<file path="src/rtl/muldiv_unit_pkg.sv">
// muldiv_unit_pkg
// Shared definitions for the iterative M-extension multiply/divide unit:
// op bit indices of the one-hot select, FSM state encoding, fixed latency,
// iteration bound and the quotient returned on a zero divisor.
package muldiv_unit_pkg;

  localparam int MD_XLEN = 32;
  localparam int OP_W    = 8;

  localparam int OP_MUL    = 0;
  localparam int OP_MULH   = 1;
  localparam int OP_MULHSU = 2;
  localparam int OP_MULHU  = 3;
  localparam int OP_DIV    = 4;
  localparam int OP_DIVU   = 5;
  localparam int OP_REM    = 6;
  localparam int OP_REMU   = 7;

  // Cycles from the accepting edge to the cycle in which done is high.
  localparam int LATENCY = 34;

  // Counter value on the last of the 32 CALC iterations.
  localparam logic [5:0] ITER_LAST = 6'd31;

  localparam logic [31:0] DIV_ZERO_Q = 32'hFFFF_FFFF;

  typedef enum logic [1:0] {
    ST_IDLE = 2'd0,
    ST_CALC = 2'd1,
    ST_FIX  = 2'd2,
    ST_DONE = 2'd3
  } state_t;

  // True when exactly one op select bit is set.
  function automatic logic is_onehot(input logic [OP_W-1:0] v);
    return (v != '0) && ((v & (v - 8'd1)) == '0);
  endfunction

endpackage

</file>
<file path="src/rtl/muldiv_unit_if.sv">
// muldiv_unit_if
// Request/response bundle between the issue stage and the multiply/divide unit.
//   start, op, rs1_val, rs2_val, rd_in, flush : request side (master drives)
//   busy, done, result, rd_out                : response side (slave drives)
interface muldiv_unit_if;
  import muldiv_unit_pkg::*;

  logic               start;
  logic [OP_W-1:0]    op;
  logic [MD_XLEN-1:0] rs1_val;
  logic [MD_XLEN-1:0] rs2_val;
  logic [4:0]         rd_in;
  logic               flush;
  logic               busy;
  logic               done;
  logic [MD_XLEN-1:0] result;
  logic [4:0]         rd_out;

  modport master (
    output start, op, rs1_val, rs2_val, rd_in, flush,
    input  busy, done, result, rd_out
  );

  modport slave (
    input  start, op, rs1_val, rs2_val, rd_in, flush,
    output busy, done, result, rd_out
  );

endinterface

</file>
<file path="src/rtl/muldiv_step.sv">
// muldiv_step
// One combinational iteration on magnitudes, operating on a {hi, lo} pair.
//   is_div  : 1 = restoring-divide step, 0 = shift-add multiply step
//   hi, lo  : multiply: partial product high half / remaining multiplier bits
//             divide:   partial remainder / dividend bits becoming quotient bits
//   m       : multiplicand magnitude (multiply) or divisor magnitude (divide)
//   hi_next, lo_next : pair after this iteration
module muldiv_step #(
  parameter int W = 32
) (
  input  logic         is_div,
  input  logic [W-1:0] hi,
  input  logic [W-1:0] lo,
  input  logic [W-1:0] m,
  output logic [W-1:0] hi_next,
  output logic [W-1:0] lo_next
);

  logic [W:0] sum;
  logic [W:0] shifted;
  logic [W:0] diff;

  // The partial remainder always stays below the divisor, so the W+1 bit
  // difference has its top bit set exactly when the trial subtract borrows.
  always_comb begin
    sum     = {1'b0, hi} + (lo[0] ? {1'b0, m} : '0);
    shifted = {hi, lo[W-1]};
    diff    = shifted - {1'b0, m};
    if (is_div) begin
      hi_next = diff[W] ? shifted[W-1:0] : diff[W-1:0];
      lo_next = {lo[W-2:0], ~diff[W]};
    end else begin
      hi_next = sum[W:1];
      lo_next = {sum[0], lo[W-1:1]};
    end
  end

endmodule

</file>
<file path="src/rtl/muldiv_unit.sv">
// muldiv_unit
// Iterative RV32 M-extension unit: 32 CALC iterations, one FIX cycle for sign
// correction, then a one-cycle DONE pulse; fixed latency for every op.
//   clk, rst_n : clock and asynchronous active-low reset
//   bus        : request/response bundle (slave side)
module muldiv_unit
  import muldiv_unit_pkg::*;
#(
  parameter int XLEN = 32
) (
  input  logic         clk,
  input  logic         rst_n,
  muldiv_unit_if.slave bus
);

  state_t            state, state_next;
  logic [5:0]        count;
  logic [XLEN-1:0]   hi, lo, m;
  logic [XLEN-1:0]   hi_step, lo_step;
  logic [XLEN-1:0]   result_q;
  logic [OP_W-1:0]   op_q;
  logic [4:0]        rd_q;
  logic              neg_a, neg_b, b_zero;

  logic              accept;
  logic              in_div, in_signed_a, in_signed_b, in_neg_a, in_neg_b;
  logic [XLEN-1:0]   mag_a, mag_b;
  logic [2*XLEN-1:0] prod_fixed;
  logic [XLEN-1:0]   quo_fixed, rem_fixed, fix_value;
  logic              busy_c, done_c;
  logic [XLEN-1:0]   result_c;
  logic [4:0]        rd_c;

  assign accept = (state == ST_IDLE) && bus.start && !bus.flush && is_onehot(bus.op);

  // Decode signedness of the incoming request and take operand magnitudes.
  // mul is treated as signed*signed; its low half is identical either way.
  always_comb begin
    in_div      = |bus.op[OP_REMU:OP_DIV];
    in_signed_a = bus.op[OP_MUL] | bus.op[OP_MULH] | bus.op[OP_MULHSU] |
                  bus.op[OP_DIV] | bus.op[OP_REM];
    in_signed_b = bus.op[OP_MUL] | bus.op[OP_MULH] | bus.op[OP_DIV] | bus.op[OP_REM];
    in_neg_a    = in_signed_a & bus.rs1_val[XLEN-1];
    in_neg_b    = in_signed_b & bus.rs2_val[XLEN-1];
    mag_a       = in_neg_a ? -bus.rs1_val : bus.rs1_val;
    mag_b       = in_neg_b ? -bus.rs2_val : bus.rs2_val;
  end

  muldiv_step #(.W(XLEN)) u_step (
    .is_div  (|op_q[OP_REMU:OP_DIV]),
    .hi      (hi),
    .lo      (lo),
    .m       (m),
    .hi_next (hi_step),
    .lo_next (lo_step)
  );

  // State register.
  always_ff @(posedge clk or negedge rst_n) begin
    if (!rst_n) state <= ST_IDLE;
    else        state <= state_next;
  end

  // Next-state logic; flush aborts only while the work is still in progress.
  always_comb begin
    state_next = state;
    case (state)
      ST_IDLE: if (accept) state_next = ST_CALC;
      ST_CALC: begin
        if (bus.flush)               state_next = ST_IDLE;
        else if (count == ITER_LAST) state_next = ST_FIX;
      end
      ST_FIX:  state_next = bus.flush ? ST_IDLE : ST_DONE;
      ST_DONE: state_next = ST_IDLE;
      default: state_next = ST_IDLE;
    endcase
  end

  // Operand capture, iteration and result latching. Multiply keeps the
  // multiplier in lo; divide keeps the dividend there so quotient bits shift in.
  always_ff @(posedge clk or negedge rst_n) begin
    if (!rst_n) begin
      count    <= '0;
      hi       <= '0;
      lo       <= '0;
      m        <= '0;
      op_q     <= '0;
      rd_q     <= '0;
      neg_a    <= 1'b0;
      neg_b    <= 1'b0;
      b_zero   <= 1'b0;
      result_q <= '0;
    end else if (accept) begin
      count  <= '0;
      hi     <= '0;
      lo     <= in_div ? mag_a : mag_b;
      m      <= in_div ? mag_b : mag_a;
      op_q   <= bus.op;
      rd_q   <= bus.rd_in;
      neg_a  <= in_neg_a;
      neg_b  <= in_neg_b;
      b_zero <= (bus.rs2_val == '0);
    end else if (state == ST_CALC) begin
      hi    <= hi_step;
      lo    <= lo_step;
      count <= count + 6'd1;
    end else if (state == ST_FIX) begin
      result_q <= fix_value;
    end
  end

  // Sign fixup. A zero divisor needs an explicit quotient override; the
  // remainder path already yields rs1_val, and signed overflow falls out of
  // the two's-complement negation naturally.
  always_comb begin
    prod_fixed = (neg_a ^ neg_b) ? -{hi, lo} : {hi, lo};
    quo_fixed  = b_zero ? DIV_ZERO_Q : ((neg_a ^ neg_b) ? -lo : lo);
    rem_fixed  = neg_a ? -hi : hi;
    if (op_q[OP_MUL])
      fix_value = prod_fixed[XLEN-1:0];
    else if (op_q[OP_MULH] | op_q[OP_MULHSU] | op_q[OP_MULHU])
      fix_value = prod_fixed[2*XLEN-1:XLEN];
    else if (op_q[OP_DIV] | op_q[OP_DIVU])
      fix_value = quo_fixed;
    else
      fix_value = rem_fixed;
  end

  // Outputs depend on state only, so reset clears them immediately.
  always_comb begin
    busy_c   = (state != ST_IDLE);
    done_c   = (state == ST_DONE);
    result_c = done_c ? result_q : '0;
    rd_c     = done_c ? rd_q : '0;
  end

  assign bus.busy   = busy_c;
  assign bus.done   = done_c;
  assign bus.result = result_c;
  assign bus.rd_out = rd_c;

endmodule

</file>
<file path="src/flat_wrapper.sv">
// flat-port wrapper written by rule: the top's interface ports become plain ports
module muldiv_unit_flat import muldiv_unit_pkg::*;
#(
  parameter int XLEN = 32
)
  (clk, rst_n, bus_start, bus_op, bus_rs1_val, bus_rs2_val, bus_rd_in, bus_flush, bus_busy, bus_done, bus_result, bus_rd_out);
  muldiv_unit_if bus_i ();
  input  logic clk;
  input  logic rst_n;
  input wire logic [$bits(bus_i.start)-1:0] bus_start;
  input wire logic [$bits(bus_i.op)-1:0] bus_op;
  input wire logic [$bits(bus_i.rs1_val)-1:0] bus_rs1_val;
  input wire logic [$bits(bus_i.rs2_val)-1:0] bus_rs2_val;
  input wire logic [$bits(bus_i.rd_in)-1:0] bus_rd_in;
  input wire logic [$bits(bus_i.flush)-1:0] bus_flush;
  output wire logic [$bits(bus_i.busy)-1:0] bus_busy;
  output wire logic [$bits(bus_i.done)-1:0] bus_done;
  output wire logic [$bits(bus_i.result)-1:0] bus_result;
  output wire logic [$bits(bus_i.rd_out)-1:0] bus_rd_out;
  assign bus_i.start = bus_start;
  assign bus_i.op = bus_op;
  assign bus_i.rs1_val = bus_rs1_val;
  assign bus_i.rs2_val = bus_rs2_val;
  assign bus_i.rd_in = bus_rd_in;
  assign bus_i.flush = bus_flush;
  assign bus_busy = bus_i.busy;
  assign bus_done = bus_i.done;
  assign bus_result = bus_i.result;
  assign bus_rd_out = bus_i.rd_out;
  muldiv_unit #(.XLEN(XLEN)) u_core (.clk(clk), .rst_n(rst_n), .bus(bus_i));
endmodule
</file>
<file path="config.mk">
export PLATFORM = ihp-sg13g2
export DESIGN_NAME = muldiv_unit_flat
export DESIGN_NICKNAME = d
export VERILOG_FILES = /design/src/rtl/muldiv_unit_pkg.sv /design/src/rtl/muldiv_unit_if.sv /design/src/rtl/muldiv_step.sv /design/src/rtl/muldiv_unit.sv /design/src/flat_wrapper.sv
export SDC_FILE = /design/constraint.sdc
export NUM_CORES = 1
export LEC_CHECK = 0
export BUFFER_PORTS_ARGS = -buffer_cell sg13g2_buf_2
export CORE_UTILIZATION = 35
export CTS_CLUSTER_SIZE = 6
export DETAILED_ROUTE_END_ITERATION = 16
export PLACE_DENSITY_LB_ADDON = 0.05
export SKIP_CTS_REPAIR_TIMING = 1
export SYNTH_ARGS = -nofsm -noshare
export SYNTH_HDL_FRONTEND = slang
export SYNTH_SLANG_ARGS = --single-unit
</file>
<file path="constraint.sdc">
create_clock -name clk -period 3.7 [get_ports clk]
set_input_delay 0.74 -clock clk [delete_from_list [all_inputs] [get_ports clk]]
set_output_delay 0.74 -clock clk [all_outputs]
set_load 0.03 [all_outputs]
</file>
==> summary.txt <==
Synth
  – Ys flop type: dfrbpq_1
  – Area of the mapped netlist: about 0.029 sq mm
  – Synth unique cells: 37
  – Syn Nets: between 2000 and 2500
  – Yosys warnings: 1
  – Avg Synthesized Cell Area: around 12 sq um
  – Post-Syn Instances: 2395
  – Synth Register Bits: 152
  – Seq/Total Area, Yosys: approximately a quarter

Timing
  – Clk_skew: between 0.02 and 0.03 ns
  – Max-slew violations: 0
  – Post-layout min period: about 3.3 ns
  – Ratio of final minimum period to clock period: 89.3%
  – Final Hold Vio Count: 0
  – Setup TNS: 0 ns
  – Worst hold slack: around 0.28 ns
  – Slew @ Worst Pin: a little over 0.7 ns
  – Rel. slew slack: between 70 and 80%
  – Setup ws final: 0.397 ns
  – RSZ-0062 raised after global routing: no
  – Fmax: about 300 MHz
  – Max-fanout violation count: 1
  – Final setup violation count: 0

Floorplanning
  – Chip Width: 325 um
  – Die height: between 300 and 400 um
  – Die footprint: between 0.1 and 0.15 sq mm
  – IO Pins: 120
  – Row cnt: between 70 and 80
  – Core area: approximately 0.083 sq mm
  – Number of tapcells: 0
  – Starting density of the core: a little over a third

Setup path
  – CP startpoint: u_core.m[2]
  – Crit path max fanout: 8
  – WP data arrival: roughly 3.5 ns
  – CP endpoint kind: flop
  – CP Data Required Time: slightly below 4 ns
  – R2R Path End: u_core.hi[22]
  – Startpoint types: flop
  – Cells on worst reg2reg path: 16
  – R2r setup slk: 0.40 ns
  – FF-to-FF Start: u_core.m[2]
  – Crit Path Class: flop to flop

Power and ir drop
  – Total Power: 10.6 mW
  – Pleak: about 3300 nW
  – Max VDD drop: between 10 and 15 mV
  – PD cells: 333 mW/mm^2

CTS
  – Clock Tree Buf Depth: 3
  – H-tree Lvls: 5
  – Worst-skew pair later-pin latency: approximately 0.32 ns
  – Clock net sink count: around 150
  – CTS Root Cell: buf_16
  – Num CTS Buffers: between 40 and 50
  – Clk pin slew, worst setup/hold paths: roughly 0.020 ns
  – CTS tree: built

Drt
  – Post-route DRC: 0
  – DR WL Metal4: between 3 and 4 mm
  – Wirelength per Cell: about 36 um
  – Vias: between 15000 and 20000
  – Antenna-violating nets left: 0
  – Metal2 Wirelength: 44.9 mm
  – Final WL: roughly 90 mm
  – Router iterations before antenna repair: 5
  – WL Metal3: a little over 40 mm
  – Vias per inst: a little under 7
  – 1st-iter DRT viols: 1053

Global routing
  – GRT Util Overall: 10.9%
  – Number of global-route vias before repair: 17000
  – Largest net degree at the start of global routing: 17
  – Initial antenna violation count: 0
  – Total global routing overflow: 0
  – First-pass GRT wire length: 131 mm

Placement
  – Placed Cells: 2463
  – Worst slack at placement: between 0.2 and 0.3 ns
  – Number of port buffers: between 100 and 150
  – Post-DP HPWL: 75.1 mm
  – Gp weighted congestion: roughly 0.54

Worst hold path
  – HP Start: u_core.result_q[17]
  – Min-delay worst type: flop to flop
  – WHS Endpoint: u_core.result_q[17]
  – Hold depth: 2

Run status
  – Failing checks: max-fanout violations
  – Status: complete, but fails checks

Finish
  – Diode count: 0
  – Most common cell after layout, fill and taps aside: o21ai_1
  – # nets final: between 2000 and 3000
  – Most frequent cells in the layout: 305 x o21ai_1, 268 x nand2_1, 248 x buf_1
  – Final std cells w/o fill: approximately 2500
  – Fraction of layout cells with a size suffix above 1: under 10%
  – Area growth, synth to finish: 8.65%

Flow run
  – Max cap viols: 0
[worst max-delay path, stage by stage, from the launching register on]
cell and delay, ns:
dfrbpq_1 0.24, buf_1 0.14, nor2b_1 0.14, or4_1 0.12, or3_1 0.15, a21oi_2 0.11, o21ai_1 0.38, nand4_1 0.27
a221oi_1 0.38, or4_1 0.18, nand4_1 0.12, buf_1 0.21, nor2_2 0.20, buf_1 0.22, a21oi_2 0.09, o21ai_1 0.11
nand4_1 0.12
[worst max-delay path by stage]
stage | end
final | u_core.hi[22]
after global routing | u_core.hi[26]
after CTS | u_core.hi[26]
after detailed placement | u_core.lo[31]
after global placement | u_core.lo[31]
after floorplan | u_core.m[30]
[stage by stage]
step | util (%) | instance area, sq um
2_1_floorplan | - | 29400
3_3_place_gp | 35.7 | 29700
3_5_place_dp | 35.7 | 29700
4_1_cts | 38.5 | 32000
5_1_grt | 38.5 | 32000
6_report | 38.5 | 32000
[cell families (layout without fill, tap and decap cells)]
| kind of cell | count (synthesis) | count (layout) | share of synthesized area [%] |
|---|---|---|---|
| buffers and inverters | 386 | 511 | 10.6 |
| DFF | 152 | 152 | 25.3 |
| muxes | 52 | 52 | 3.21 |
| and+or+nand+nor | 898 | 898 | 26.4 |
| AOI/OAI and AO/OA | 654 | 654 | 22.1 |
| xor gates and xnor gates | 253 | 253 | 12.5 |
[flip-flops by register name, indices dropped and copies added (netlist names)]
register,count
u_core.neg_b,1
u_core.lo,32
u_core.result_q,32
u_core.hi,32
u_core.state,2
u_core.m,32
u_core.b_zero,1
u_core.rd_q,5
u_core.op_q,8
u_core.neg_a,1
u_core.count,6
[synth_stat cells, types with 11 or more instances]
master	instances	area share (%)
buf_4	19	0.94
nand2_1	268	6.6
or4_1	11	0.54
mux2_1	52	3.2
xnor2_1	177	8.7
a221oi_1	52	2.6
nor3_1	65	2.0
dfrbpq_1	152	25
o21ai_1	305	9.4
a21oi_1	179	5.5
a21o_1	35	1.5
and3_1	20	0.86
nand2b_1	60	1.8
buf_1	219	5.4
or2_1	30	0.92
nor4_1	18	0.67
buf_2	58	1.8
a22oi_1	81	3.0
and2_1	86	2.7
nand3b_1	12	0.52
xor2_1	76	3.7
nand3_1	48	1.5
nor2b_1	35	1.1
nor2_1	197	4.9
inv_1	76	1.4
nand4_1	15	0.55
[area by class of cell]
cell class	instances	area, sq um
Multi-Input combinational cell	1857	18900
Fill cell	5538	51200
Sequential cell	152	7450
Clock buffer	49	2220
Inverter	79	435
Clock inverter	8	43.5
Timing Repair Buffer	375	2950
[where the power goes]
group          switching (mW)  internal, mW
logic                    2.90          1.60
registers               0.465          3.01
clock network           0.736          1.92
[layer usage]
metal	up-vias	global-route usage [%]	share of wire (%)
Metal5	-	0	0.10
Metal4	8	0.285	4.5
Metal3	524	18.0	46
Metal2	8118	26.2	50
Metal1	8426	-	-
Note: power is estimated with default switching activity, not from simulation.
